<file path="src/rtl/lpf_step_sequencer.sv">
// rtl/lpf_step_sequencer.sv - step/ramp sequencer for low-pass filter rise-time characterisation
//
// Purpose: drives a DAC code into a first-order low-pass filter. Each run applies one
// ramped step of 2^rise_shift cycles, times how long the comparator on the filter output
// takes to report settled, then discharges the filter back to zero before going idle.
//
// Ports:
//   clk, rst      clock, synchronous active-high reset
//   start         begin a run (sampled only when idle)
//   abort         terminate a run (ignored when idle, no effect while discharging)
//   target        final step code, latched on start
//   rise_shift    log2 of the ramp length, latched on start
//   cmp_in        filter output above threshold, synchronous to clk
//   dac_code      registered DAC code
//   busy          high whenever not idle
//   done          one-cycle pulse when discharge completes
//   timeout_flag  last run timed out while settling
//   aborted       last run was aborted
//   settle_cnt    cycles from start to settled, all ones on timeout/abort
module lpf_step_sequencer #(
  parameter int CODE_W      = 10,
  parameter int SHIFT_W     = 4,
  parameter int CNT_W       = 16,
  parameter int SETTLE_HOLD = 4,
  parameter int TIMEOUT     = 4000
) (
  input  logic               clk,
  input  logic               rst,
  input  logic               start,
  input  logic               abort,
  input  logic [CODE_W-1:0]  target,
  input  logic [SHIFT_W-1:0] rise_shift,
  input  logic               cmp_in,
  output logic [CODE_W-1:0]  dac_code,
  output logic               busy,
  output logic               done,
  output logic               timeout_flag,
  output logic               aborted,
  output logic [CNT_W-1:0]   settle_cnt
);

  localparam int KW = 1 << SHIFT_W;
  localparam int PW = CODE_W + KW;
  localparam logic [CNT_W-1:0] HOLD_N    = CNT_W'(SETTLE_HOLD);
  localparam logic [CNT_W-1:0] TIMEOUT_N = CNT_W'(TIMEOUT);

  typedef enum logic [1:0] {S_IDLE, S_RAMP, S_SETTLE, S_DISCHARGE} state_t;

  state_t             state_q, state_d;
  logic [CODE_W-1:0]  target_q, target_d;
  logic [SHIFT_W-1:0] shift_q, shift_d;
  logic [KW-1:0]      k_q, k_d;
  logic [CNT_W-1:0]   cnt_q, cnt_d;
  logic [CNT_W-1:0]   hold_q, hold_d;
  logic [CODE_W-1:0]  dac_q, dac_d;
  logic [CNT_W-1:0]   settle_q, settle_d;
  logic               tflag_q, tflag_d;
  logic               abort_q, abort_d;
  logic               done_q, done_d;

  logic [PW-1:0]      prod;
  logic [PW-1:0]      scaled;
  logic [CODE_W-1:0]  ramp_code;
  logic               k_last;
  logic [CNT_W-1:0]   cnt_inc;
  logic [CNT_W-1:0]   hold_nxt;

  // Ramp point k of 2^shift: target*k/2^shift, computed at full width so no bits are lost.
  assign prod      = PW'(target_q) * PW'(k_q);
  assign scaled    = prod >> shift_q;
  assign ramp_code = (scaled > PW'(target_q)) ? target_q : scaled[CODE_W-1:0];
  assign k_last    = (k_q == (KW'(1) << shift_q));
  assign cnt_inc   = (cnt_q == '1) ? cnt_q : cnt_q + CNT_W'(1);

  always_comb begin
    state_d  = state_q;
    target_d = target_q;
    shift_d  = shift_q;
    k_d      = k_q;
    cnt_d    = cnt_q;
    hold_d   = hold_q;
    dac_d    = dac_q;
    settle_d = settle_q;
    tflag_d  = tflag_q;
    abort_d  = abort_q;
    done_d   = 1'b0;
    hold_nxt = '0;

    case (state_q)
      S_IDLE: begin
        dac_d = '0;
        if (start) begin
          target_d = target;
          shift_d  = rise_shift;
          tflag_d  = 1'b0;
          abort_d  = 1'b0;
          k_d      = KW'(1);
          cnt_d    = '0;
          hold_d   = '0;
          state_d  = S_RAMP;
        end
      end

      S_RAMP: begin
        if (abort) begin
          abort_d  = 1'b1;
          settle_d = '1;
          dac_d    = '0;
          cnt_d    = '0;
          hold_d   = '0;
          state_d  = S_DISCHARGE;
        end else begin
          cnt_d = cnt_inc;
          k_d   = k_q + KW'(1);
          if (k_last) begin
            dac_d   = target_q;
            state_d = S_SETTLE;
          end else begin
            dac_d = ramp_code;
          end
        end
      end

      S_SETTLE: begin
        if (abort) begin
          abort_d  = 1'b1;
          settle_d = '1;
          dac_d    = '0;
          cnt_d    = '0;
          hold_d   = '0;
          state_d  = S_DISCHARGE;
        end else begin
          hold_nxt = cmp_in ? hold_q + CNT_W'(1) : '0;
          cnt_d    = cnt_inc;
          hold_d   = hold_nxt;
          // Settling is checked first so it wins over a same-cycle timeout.
          if (hold_nxt == HOLD_N) begin
            settle_d = cnt_inc;
            dac_d    = '0;
            cnt_d    = '0;
            hold_d   = '0;
            state_d  = S_DISCHARGE;
          end else if (cnt_inc >= TIMEOUT_N) begin
            tflag_d  = 1'b1;
            settle_d = '1;
            dac_d    = '0;
            cnt_d    = '0;
            hold_d   = '0;
            state_d  = S_DISCHARGE;
          end
        end
      end

      S_DISCHARGE: begin
        dac_d    = '0;
        hold_nxt = cmp_in ? '0 : hold_q + CNT_W'(1);
        cnt_d    = cnt_inc;
        hold_d   = hold_nxt;
        // A discharge timeout ends the run quietly; it does not flag timeout.
        if (hold_nxt == HOLD_N || cnt_inc >= TIMEOUT_N) begin
          done_d  = 1'b1;
          state_d = S_IDLE;
        end
      end

      default: state_d = S_IDLE;
    endcase
  end

  always_ff @(posedge clk) begin
    if (rst) begin
      state_q  <= S_IDLE;
      target_q <= '0;
      shift_q  <= '0;
      k_q      <= '0;
      cnt_q    <= '0;
      hold_q   <= '0;
      dac_q    <= '0;
      settle_q <= '0;
      tflag_q  <= 1'b0;
      abort_q  <= 1'b0;
      done_q   <= 1'b0;
    end else begin
      state_q  <= state_d;
      target_q <= target_d;
      shift_q  <= shift_d;
      k_q      <= k_d;
      cnt_q    <= cnt_d;
      hold_q   <= hold_d;
      dac_q    <= dac_d;
      settle_q <= settle_d;
      tflag_q  <= tflag_d;
      abort_q  <= abort_d;
      done_q   <= done_d;
    end
  end

  assign dac_code     = dac_q;
  assign busy         = (state_q != S_IDLE);
  assign done         = done_q;
  assign timeout_flag = tflag_q;
  assign aborted      = abort_q;
  assign settle_cnt   = settle_q;

endmodule

</file>
<file path="config.mk">
export PLATFORM = asap7
export DESIGN_NAME = lpf_step_sequencer
export DESIGN_NICKNAME = d
export VERILOG_FILES = /design/src/rtl/lpf_step_sequencer.sv
export SDC_FILE = /design/constraint.sdc
export NUM_CORES = 1
export LEC_CHECK = 0
export BUFFER_PORTS_ARGS = -buffer_cell BUFx2_ASAP7_75t_R
export CAP_MARGIN = 20
export CORE_MARGIN = 2
export CORE_UTILIZATION = 55
export CORNER = BC
export CTS_CLUSTER_DIAMETER = 5
export DETAILED_ROUTE_END_ITERATION = 8
export PLACE_DENSITY = 0.7
export SLEW_MARGIN = 20
export SYNTH_ARGS = -nofsm -noshare
export SYNTH_HDL_FRONTEND = slang
export SYNTH_SLANG_ARGS = --single-unit
</file>
<file path="constraint.sdc">
# times in ps, capacitances in fF
create_clock -name clk -period 960 [get_ports clk]
set_input_delay 144 -clock clk [delete_from_list [all_inputs] [get_ports clk]]
set_output_delay 144 -clock clk [all_outputs]
set_load 2 [all_outputs]
</file>
; ---- Word level (Yosys, flattened, before mapping)
; Cells that the tools add are included.
[totals]
inputBits = 19
out_inout_bits = 30
ff_bits = 93
word_cells = 99
[classes]
n_eq_ne = 17
order_cmp = 2
n_mul = 1
muxes = 45
n_shift = 2
n_reduce_logical = 17
n_bitwise = 1
n_addsub = 3
[ops]
columns = operator, n
row1 = $mux W16, 18
row2 = $pmux W16 S4, 2
row3 = $pmux W16 S2, 2
row4 = $mux W10, 6
row5 = $add A16 B1 Y16 const B, 3
row6 = $eq A16 B3 Y1 const B, 2
row7 = $pmux W10 S3, 1
row8 = $gt A26 B10 Y1, 1
row9 = $mul A10 B16 Y26, 1
row10 = $shr A26 B4 Y26, 1
row11 = $eq A16 B16 Y1, 1
row12 = $eq A16 B16 Y1 const B, 1
row13 = $ge A16 B12 Y1 const B, 1
row14 = $shl A1 B4 Y16 const A, 1
row15 = $mux W2, 7
row16 = $ne A2 B2 Y1 const B, 7
row17 = $reduce_bool A2 Y1, 5
row18 = $reduce_and A3 Y1, 3
row19 = $pmux W2 S4, 1
row20 = $mux W1, 6
row21 = $reduce_or A2 Y1, 3
row22 = $reduce_and A5 Y1, 1
row23 = $eq A2 B2 Y1 const B, 2
row24 = $ne A4 B4 Y1 const B, 1
row25 = 9 further kinds, 11

; ---- Longest topological paths before layout
; Gate-level depths: netlist of run 1.
[depth]
depth_word = 7
mapped_depth = 30
depth_no_buf = 26

; ---- Least setup slack after synthesis of run 1
; No wires, ideal clock.
[synth_timing]
kind = register -> register
start = register target_q[8]
end = register dac_q[0] (netlist: dac_code[0])
setup_time_ps = 9.2
path_stages_with_launch = 30
arrival_ps = 762.2
synth_period_minus_slack_ps = 771.3
slack_ps = 188.7
path_buffers = 4
cell_sequence = DFFHQNx1 BUFx2 BUFx2 NOR2x1 FAx1 INVx1 FAx1 INVx1 FAx1 INVx1 FAx1 INVx1 FAx1 XOR2x2 AND4x1 BUFx2 AND2x2 AOI21x1 AND2x2 OA211x2 XNOR2x2 AO32x1 OR3x1 AO32x1 OR4x1 AND5x1 OA31x2 BUFx6f OR2x2 AO32x1
[synth_via]
elab_chain_len = 7
[synth_lines]
columns = item, line
row1 = start: declaration, 50  ; logic [CODE_W-1:0] target_q, target_d;
row2 = start signal: assignment, 185  ; target_q <= target_d;
row3 = $mul A10 B16 Y26, 69  ; assign prod = PW'(target_q) * PW'(k_q);
row4 = $shr A26 B4 Y26, 70  ; assign scaled = prod >> shift_q;
row5 = $gt A26 B10 Y1, 71  ; assign ramp_code = (scaled > PW'(target_q)) ? target_q : scaled[CODE_W-1:0];
row6 = $mux W10 (*), 71
row7 = $mux W10 (*), 115  ; if (k_last) begin
row8 = $mux W10 (*), 105  ; if (abort) begin
row9 = $pmux W10 S3 (*), 89  ; case (state_q)
row10 = end signal: assignment, 178  ; dac_q <= '0;
row11 = end signal: assignment, 190  ; dac_q <= dac_d;
row12 = end: declaration, 55  ; logic [CODE_W-1:0] dac_q, dac_d;
; Mark *: on every way between the ends. The rest lies on a longest branch, timed or not.
; A chain may end at the register's enable or synchronous reset.

; ---- Worst setup path in the final report of run 1
[layout_timing]
start = register target_q[4]
end = register dac_q[1] (netlist: dac_code[1])
; Same word-level chain as after synthesis.

==> results of run 1 <==
[layout make-up]
type                       instances  area share, %
inverter                         268           5.90
multi-input combinational       1276           74.7
tap                              138           2.03
clock inverter                     4          0.330
sequential                        93           13.7
timing repair buffer              66           2.58
clock buffer                      11          0.800
[final timing paths]
check | start | endpoint | slack [ps] | depth (start not counted)
setup / recovery | target_q[4]$_SDFFE_PP0P_ | dac_code[1]$_SDFFE_PP0P_ | 99 | 24
hold / removal | settle_cnt[15]$_SDFFE_PP0P_ | settle_cnt[15]$_SDFFE_PP0P_ | 44 | 1
setup reg to reg | target_q[4]$_SDFFE_PP0P_ | dac_code[1]$_SDFFE_PP0P_ | 99 | 24
hold reg to reg | settle_cnt[15]$_SDFFE_PP0P_ | settle_cnt[15]$_SDFFE_PP0P_ | 44 | 1
[through the flow]
stage / worst slack, ps / power [mW] / utilization [%] / hold slack [ps] / instances
CTS: 109 / 0.610 / 56.7 / 43.9 / 1856
global route: 72.6 / 0.629 / 56.7 / 46.4 / 1856
detailed placement: 108 / 0.510 / 56.1 / 43.6 / 1841
finish: 98.8 / 0.613 / 56.7 / 44.1 / 1856
floorplan: 189 / 0.471 / - / 40.8 / 1748
global placement: 116 / 0.509 / 56.1 / 42.4 / 1841
[sequential cells by signal, summed over array words and instances (netlist names)]
name,cells
hold_q,16
aborted,1
done,1
dac_code,10
target_q,10
k_q,16
settle_cnt,16
cnt_q,16
state_q,2
timeout_flag,1
shift_q,4
[per-layer routing]
layer  vias up  routed length, um  part of all wire (%)  track usage [%]
M7           -                  0                     0                0
M6           0                  0                     0                0
M5           0                 89                   2.0             1.53
M4         108                399                   8.8             1.53
M3         946               2430                    54             22.7
M2        8455               1600                    35             22.9
M1        5554                  -                     -                -
[cell families after synthesis]
| group | Yosys count |
|---|---|
| and+or+nand+nor | 687 |
| adders and majority gates | 127 |
| AOI/OAI and AO/OA | 371 |
| DFF | 93 |
| xor gates and xnor gates | 91 |
| buffers and inverters | 379 |
[synthesized netlist by cell type, types with 17 or more instances]
cell type / instances
AOI21x1: 33
AO32x1: 17
AO21x1: 78
BUFx2: 101
NOR2x1: 202
FAx1: 105
OR4x1: 26
OAI22x1: 17
XNOR2x2: 62
MAJx2: 22
OR2x2: 69
XOR2x2: 26
DFFHQNx1: 93
INVx1: 268
AO221x1: 35
OR3x1: 93
OA21x2: 47
OA211x2: 58
AND3x1: 55
AND2x2: 68
OAI21x1: 25
NAND2x1: 114
[report_power, final]
group	switching, mW	total, mW	internal (mW)
Sequential	0.0256	0.196	0.170
Clock	0.0564	0.104	0.0472
Combinational	0.174	0.313	0.139
==> results.py, run 1 <==
metrics = {
    "run_status": {
        "run_status": "finished, final reports clean",
    },
    "sta": {
        "maxSlewHeadroom_pct": 25.5,
        "report.final.setup_viol": 0,
        "layout_min_cycle_time_ps": 861,
        "timing.final.max_slew_violations": 0,
        "timing.fmax_ghz": 1.16,
        "fin_worst_skew_ps": 4.07,
        "final_min_period_over_clock_period_pct": 89.7,
        "timing_worst_slew_pin_value_ps": 238,
        "rsz0062_at_grt": "false",
        "setup-tns-final_ps": 0,
        "timing_hold_violations_final": 0,
    },
    "worst_setup_path": {
        "criticalPathCategory": "reg -> reg",
        "worst_path_largest_cell_delay_ps": 87,
        "worstSetupEndpointType": "flip-flop",
        "worst_ep_required_time_ps": 1003,
        "critPathBufInv": 3,
        "worst_path_dominant_cell_family": "compound AO/OA/AOI/OAI gates",
        "setup.worst_path.start_class": "flip-flop",
        "path_common_cell": "FAx1",
        "cp_cell_sequence": "BUFx3 -> NOR2x1 -> FAx1 -> XOR2x2 -> FAx1 -> INVx1 -> FAx1 -> INVx1 -> FAx1 -> XOR2x2 -> AND4x1 -> AO32x1 -> AO21x1 -> AO21x2 -> AND4x1 -> AOI221x1 -> AO221x1 -> AO21x1 -> XNOR2x2 -> OR5x1 -> AND5x1 -> OA31x2 -> OR2x2 -> AO32x1",
        "highest_net_fanout_along_the_worst_path": 20,
        "timing.critical_path.arrival_ps": 904,
        "crit_slowest_cell": "FAx1",
    },
    "clock_tree": {
        "tritoncts": "built",
        "h-tree-depth": 3,
        "post-cts-setup-buffer-count": 0,
        "insertion_delay_ps": 52,
        "cts-root-buf": "BUFx4",
        "clk_path_buf_depth": 2,
        "cts.sinks": 93,
        "numCtsBuffers": 9,
        "postCtsHoldBufs": 0,
        "cts.repair.resized": 0,
        "clk_transition_reported_paths_ps": 23,
    },
    "placed_design": {
        "io_buffer_count": 48,
        "dp.final_hpwl_um": 3530,
        "placedInstanceArea_sq_um": 196,
        "gp_congestion": 0.626,
    },
    "floorplan": {
        "initial_core_util_pct": 55.9,
        "fp.dieH_um": 22.9,
        "floorplan.core_area_sq_um": 350,
        "std_cell_rows": 69,
        "die_area_sq_um": 522,
        "fp.dieW_um": 22.9,
        "floorplan.io_pins": 49,
    },
    "layout": {
        "final-seq-area_sq_um": 27.1,
        "postLayoutCellArea_sq_um": 199,
        "multi_input_area_sq_um": 148,
        "drive_above_1_share_pct": 27.5,
        "antenna_cells_inserted": 0,
        "layout_common_cells": "INVx1 (268), NOR2x1 (202), NAND2x1 (114), FAx1 (105)",
        "fillCellCount": 1958,
        "areaGrowthSynthToFinish_pct": 1.53,
        "final_nets": 1838,
        "final_common_cell": "INVx1",
    },
    "global_route": {
        "grt_pass1_wl_um": 7080,
        "globalRoute.totalOverflow": 0,
        "groute.usage.overall_pct": 10.2,
        "vias_in_the_first_global_route": 13561,
        "grt_start_max_net_pins": 62,
    },
    "pwr": {
        "worst_ir_drop_on_vdd_uv": 1220,
        "power_density_nw_per_um2": 3090,
        "power_leakage_nw": 135,
    },
    "synthesis": {
        "synth_area_leader_cell": "DFFHQNx1",
        "synthXorXnorAreaFrac_pct": 7.48,
        "synth_warnings": 1,
        "post_synth_instance_area_sq_um": 196,
        "synth-simple-area-share_pct": 32.1,
        "yosysSeqAreaShare_pct": 13.9,
        "syn-instance-count": 1748,
        "asyncSetResetFlopFracSynth_pct": 0,
        "synth.ff_latch_count": 93,
        "synth_adder_area_share_pct": 12.4,
        "synth_flop_cell": "DFFHQNx1",
        "synth_compound_area_share_pct": 23.8,
        "syn_nets": 1872,
        "syn_area_per_cell_sq_um": 0.112,
        "synth_cell_types": 44,
        "synth.top_cells.by_area": "DFFHQNx1 (14%), FAx1 (11%), NOR2x1 (9.0%)",
        "combinational_family_with_the_most_area_after_synthesis": "simple AND/OR/NAND/NOR gates",
        "synth_top_cell_area_share_pct": 13.9,
    },
    "route": {
        "drtPass1Iterations": 4,
        "wl_um": 4510,
        "drt_iter0_drc": 485,
        "route.vias.total": 15063,
        "antenna_violating_nets_post_route": 0,
        "route.detailed.vias_per_inst": 8.12,
        "routed_wire_length_per_instance_um": 2.43,
        "drc": 0,
    },
    "flow_run": {
        "cap_violations": 0,
    },
    "worst_hold_path": {
        "min-delay-path-class": "reg -> reg",
    },
}
Note: power is estimated with default switching activity, not from simulation.
==> inputs of run 2 (changes only) <==
==> constraint.sdc (replaced) <==
# times in ps, capacitances in fF
create_clock -name clk -period 1056 [get_ports clk]
set_input_delay 158.4 -clock clk [delete_from_list [all_inputs] [get_ports clk]]
set_output_delay 158.4 -clock clk [all_outputs]
set_load 2 [all_outputs]
==> results.py, run 2 (synthesized netlist as in run 1, its figures left out) <==
metrics = {
    "worst_setup_path": {
        "timing.critical_path.arrival_ps": 944,
        "worst_path_largest_cell_delay_ps": 111,
        "worstSetupEndpointType": "flip-flop",
        "worstReg2RegEnd": "dac_code[0]$_SDFFE_PP0P_",
        "critPathBufInv": 4,
        "reg2reg_setup_slack_ps": 163,
        "highest_net_fanout_along_the_worst_path": 23,
        "path_common_cell": "FAx1",
        "worst_reg2reg_path_startpoint": "target_q[8]$_SDFFE_PP0P_",
        "r2r.worst_path.cells": 25,
        "criticalPathCategory": "reg -> reg",
        "worst_path_dominant_cell_family": "simple AND/OR/NAND/NOR gates",
        "worst_ep_required_time_ps": 1108,
        "setup.worst_path.start_class": "flip-flop",
        "crit_slowest_cell": "DFFHQNx1",
    },
    "sta": {
        "timing.fmax_ghz": 1.12,
        "worst_hold_slack_ps": 44.1,
        "final_min_period_over_clock_period_pct": 84.5,
        "maxSlewHeadroom_pct": 36.1,
        "setup-tns-final_ps": 0,
        "layout_min_cycle_time_ps": 893,
        "timing.final.max_slew_violations": 0,
        "setup_ws_ps": 163,
        "fin_worst_skew_ps": 5.90,
        "timing_worst_slew_pin_value_ps": 205,
        "rsz0062_at_grt": "false",
        "timing_hold_violations_final": 0,
        "report.final.setup_viol": 0,
    },
    "worst_hold_path": {
        "hold_depth": 1,
        "hold_path.startpoint": "settle_cnt[15]$_SDFFE_PP0P_",
        "terminating_pin_of_the_worst_hold_path": "settle_cnt[15]$_SDFFE_PP0P_",
        "min-delay-path-class": "reg -> reg",
    },
    "route": {
        "drt_iter0_drc": 458,
        "antenna_violating_nets_post_route": 0,
        "wl_um": 4490,
        "route.detailed.vias_per_inst": 8.09,
        "route.vias.total": 14933,
        "drtPass1Iterations": 4,
        "drc": 0,
        "routed_wire_length_per_instance_um": 2.43,
    },
    "pwr": {
        "worst_ir_drop_on_vdd_uv": 1490,
        "switching_share_pct": 42.5,
        "totalPowerFinal_mw": 0.541,
        "power_leakage_nw": 133,
        "clock_power_share_pct": 15.3,
        "intPower_mw": 0.311,
        "power_density_nw_per_um2": 2740,
        "netSwitchingPower_mw": 0.230,
        "comb_power_share_pct": 49.7,
        "power_frac_seq_pct": 35.0,
    },
    "clock_tree": {
        "numCtsBuffers": 9,
        "h-tree-depth": 3,
        "post-cts-setup-buffer-count": 0,
        "cts-root-buf": "BUFx4",
        "cts.repair.resized": 0,
        "tritoncts": "built",
        "clk_transition_reported_paths_ps": 24,
        "insertion_delay_ps": 53,
        "postCtsHoldBufs": 0,
        "cts.sinks": 93,
        "clk_path_buf_depth": 2,
    },
    "floorplan": {
        "fp.dieH_um": 22.9,
        "floorplan.io_pins": 49,
        "initial_core_util_pct": 55.9,
        "fp.dieW_um": 22.9,
        "floorplan.core_area_sq_um": 350,
        "die_area_sq_um": 522,
        "std_cell_rows": 69,
    },
    "layout": {
        "final_common_cell": "INVx1",
        "antenna_cells_inserted": 0,
        "final-seq-area_sq_um": 27.1,
        "multi_input_area_sq_um": 148,
        "fillCellCount": 1950,
        "drive_above_1_share_pct": 27.0,
        "areaGrowthSynthToFinish_pct": 0.910,
        "final_nets": 1826,
        "layout_common_cells": "INVx1 (268), NOR2x1 (202), NAND2x1 (114), FAx1 (105)",
    },
    "global_route": {
        "groute.usage.overall_pct": 10.2,
        "globalRoute.totalOverflow": 0,
        "vias_in_the_first_global_route": 13610,
        "grt_pass1_wl_um": 7110,
        "grt_start_max_net_pins": 60,
    },
    "placed_design": {
        "place_ws_ps": 170,
        "gp_congestion": 0.613,
        "io_buffer_count": 48,
        "dp.final_hpwl_um": 3450,
    },
    "run_status": {
        "run_status": "finished, final reports clean",
    },
    "flow_run": {
        "cap_violations": 0,
    },
}
## run 2: cell types whose count changed in the layout (fill, tap and decap cells not counted), sizes merged
| cell | change |
|---|---|
| CKINVDC | +1 |
| BUF | -12 |
## run 2: through the flow
step / utilization (%) / instances / cell area, sq um
2_1_floorplan: - / 1748 / 196
3_3_place_gp: 55.8 / 1829 / 195
3_5_place_dp: 55.8 / 1829 / 195
4_1_cts: 56.4 / 1845 / 197
5_1_grt: 56.4 / 1845 / 197
6_report: 56.4 / 1845 / 197
## run 2: worst max-delay path by stage
stage | startpoint | end | slack [ps] | depth (start not counted)
2_1_floorplan | target_q[8]$_SDFFE_PP0P_ | dac_code[0]$_SDFFE_PP0P_ | 285 | 29
3_3_place_gp | target_q[8]$_SDFFE_PP0P_ | dac_code[0]$_SDFFE_PP0P_ | 174 | 25
3_5_place_dp | target_q[8]$_SDFFE_PP0P_ | dac_code[0]$_SDFFE_PP0P_ | 170 | 25
4_1_cts | target_q[8]$_SDFFE_PP0P_ | dac_code[0]$_SDFFE_PP0P_ | 172 | 25
5_1_grt | target_q[8]$_SDFFE_PP0P_ | dac_code[0]$_SDFFE_PP0P_ | 136 | 25
6_report | target_q[8]$_SDFFE_PP0P_ | dac_code[0]$_SDFFE_PP0P_ | 163 | 25
## run 2: power by group through the flow
stage | sequential, mW | combinational [mW] | clock, mW
detailed placement | 0.195 | 0.265 | 0
global placement | 0.194 | 0.265 | 0
global route | 0.191 | 0.279 | 0.0874
CTS | 0.189 | 0.266 | 0.0832
finish | 0.189 | 0.269 | 0.0827
floorplan | 0.168 | 0.261 | 0
## run 2: layer usage
| layer | GRT usage (%) | wire length (um) | vias up |
|---|---|---|---|
| M1 | - | - | 5537 |
| M2 | 23.0 | 1590 | 8338 |
| M3 | 22.5 | 2410 | 956 |
| M4 | 1.46 | 394 | 102 |
| M5 | 1.62 | 98 | 0 |
| M6 | 0 | 0 | 0 |
| M7 | 0 | 0 | - |
## run 2: final cells by class
type / instances / area share [%]
inverter: 268 / 5.94
clock inverter: 5 / 0.465
tap: 138 / 2.04
multi-input combinational: 1276 / 75.2
timing repair buffer: 54 / 2.04
sequential: 93 / 13.7
clock buffer: 11 / 0.621
==> inputs of run 3 (changes only) <==
==> constraint.sdc (replaced) <==
# times in ps, capacitances in fF
create_clock -name clk -period 837 [get_ports clk]
set_input_delay 125.55 -clock clk [delete_from_list [all_inputs] [get_ports clk]]
set_output_delay 125.55 -clock clk [all_outputs]
set_load 2 [all_outputs]
==> results.py, run 3 (synthesized netlist as in run 1, its figures left out) <==
metrics = {
    "global_route": {
        "grt_pass1_wl_um": 7070,
        "globalRoutem3Util_pct": 22.7,
        "groute.usage.overall_pct": 10.1,
        "gr-usage-m2_pct": 21.9,
        "m4_track_utilization_from_global_routing_pct": 1.60,
        "grt_start_max_net_pins": 59,
        "grt_busiest_layer": "M3",
        "globalRoute.totalOverflow": 0,
        "vias_in_the_first_global_route": 13843,
    },
    "worst_setup_path": {
        "timing.critical_path.arrival_ps": 860,
        "highest_net_fanout_along_the_worst_path": 20,
        "criticalPathCategory": "reg -> reg",
        "worstSetupEndpointType": "flip-flop",
        "worst_ep_required_time_ps": 880,
        "setup.worst_path.start_class": "flip-flop",
    },
    "route": {
        "wl_um": 4510,
        "routed_wire_length_per_instance_um": 2.38,
        "routed-wl-m3_um": 2430,
        "route.detailed.vias_per_inst": 7.96,
        "drt_iter0_drc": 454,
        "antenna_violating_nets_post_route": 0,
        "route.vias.total": 15087,
        "wirelength_m2_um": 1550,
        "drc": 0,
        "drtPass1Iterations": 4,
        "m4_wirelength_um": 405,
    },
    "placed_design": {
        "placedInstanceArea_sq_um": 199,
        "place_ws_ps": 22.5,
        "gp_congestion": 0.611,
        "dp.final_hpwl_um": 3600,
        "post-place-cells": 1873,
        "io_buffer_count": 48,
    },
    "clock_tree": {
        "numCtsBuffers": 9,
        "insertion_delay_ps": 52,
        "tritoncts": "built",
        "cts.sinks": 93,
        "clk_transition_reported_paths_ps": 24,
        "clk_path_buf_depth": 2,
        "h-tree-depth": 3,
        "postCtsHoldBufs": 0,
        "cts-root-buf": "BUFx4",
    },
    "sta": {
        "rsz0062_at_grt": "false",
        "final_min_period_over_clock_period_pct": 97.7,
        "report.final.setup_viol": 0,
        "fin_worst_skew_ps": 5.10,
        "maxSlewHeadroom_pct": 38.7,
        "setup_ws_ps": 19.5,
        "timing.fmax_ghz": 1.22,
        "layout_min_cycle_time_ps": 817,
        "worst_hold_slack_ps": 43.7,
        "setup-tns-final_ps": 0,
        "timing_hold_violations_final": 0,
        "timing_worst_slew_pin_value_ps": 196,
        "timing.final.max_slew_violations": 0,
    },
    "pwr": {
        "intPower_mw": 0.432,
        "totalPowerFinal_mw": 0.721,
        "worst_ir_drop_on_vdd_uv": 1530,
        "power_density_nw_per_um2": 3570,
        "clock_power_share_pct": 18.6,
        "power_leakage_nw": 141,
        "power_frac_seq_pct": 30.2,
        "switching_share_pct": 40.1,
        "netSwitchingPower_mw": 0.290,
        "comb_power_share_pct": 51.2,
    },
    "layout": {
        "antenna_cells_inserted": 0,
        "drive_above_1_share_pct": 29.1,
        "final_common_cell": "INVx1",
        "fillCellCount": 1917,
        "final_nets": 1876,
        "layout_common_cells": "INVx1 (268), NOR2x1 (202), NAND2x1 (114), FAx1 (105), OR3x1 (93)",
        "postLayoutCellArea_sq_um": 202,
        "final_util_pct": 57.8,
        "areaGrowthSynthToFinish_pct": 3.39,
        "post_layout_nonfiller_instances": 1895,
    },
    "floorplan": {
        "std_cell_rows": 69,
        "fp.dieW_um": 22.9,
        "fp.dieH_um": 22.9,
        "initial_core_util_pct": 55.9,
        "floorplan.core_area_sq_um": 350,
        "die_area_sq_um": 522,
        "floorplan.io_pins": 49,
    },
    "run_status": {
        "run_status": "finished, final reports clean",
    },
    "worst_hold_path": {
        "min-delay-path-class": "reg -> reg",
    },
    "flow_run": {
        "cap_violations": 0,
    },
}
run 3: cell count changes in the layout (fill, tap and decap cells not counted), sizes merged:
cell     before  now
INV         271  269
BUF          65  119
CKINVDC       2    0
run 3: final timing paths:
kind / startpoint / to / slack (ps) / depth (start not counted)
max: k_q[10]$_SDFFE_PP0P_ / dac_code[0]$_SDFFE_PP0P_ / 20 / 24
min: settle_cnt[15]$_SDFFE_PP0P_ / settle_cnt[15]$_SDFFE_PP0P_ / 44 / 1
max reg2reg: k_q[10]$_SDFFE_PP0P_ / dac_code[0]$_SDFFE_PP0P_ / 20 / 24
min reg2reg: settle_cnt[15]$_SDFFE_PP0P_ / settle_cnt[15]$_SDFFE_PP0P_ / 44 / 1
run 3: cell type report:
cell class                      count  area, sq um  area share [%]
Clock buffer                       15         2.29            1.13
Clock inverter                      1        0.146          0.0721
Inverter                          268         11.7            5.80
Multi-Input combinational cell   1276          148            73.4
Sequential cell                    93         27.1            13.4
Tap cell                          138         4.02            1.99
Timing Repair Buffer              104         8.57            4.24
run 3: critical path: stages (launching register included):
cell and delay, ps:
DFFHQNx1 77, OR2x2 31, FAx1 41, FAx1 37
INVx1 14, FAx1 30, INVx1 13, FAx1 31
INVx1 13, FAx1 97, NAND2x1 38, AND3x1 28
AND3x1 32, OA211x2 32, OA211x2 21, AO221x1 26
AOI221x1 21, AO221x1 28, AO21x1 27, XNOR2x2 27
OR5x1 14, AND5x1 30, OA31x2 46, OR2x2 24
AO32x1 17
run 3: what timing repair did:
| action | 4_1_cts | 5_1_grt |
|---|---|---|
| endpoints found under the setup margin | 0 | 4 |
| gates resized for setup | 0 | 1 |
| setup buffers | 0 | 6 |
run 3: metal layers:
metal,share of wire (%),up-vias
M4,9.0,120
M7,0,-
M2,34,8335
M1,-,5630
M3,54,1000
M6,0,0
M5,2.7,2
run 3: power by group through the flow:
stage	registers, mW	logic, mW	clock network, mW
detailed placement	0.225	0.365	0
global placement	0.224	0.364	0
CTS	0.218	0.366	0.135
finish	0.218	0.369	0.134
floorplan	0.212	0.329	0
global route	0.219	0.382	0.141
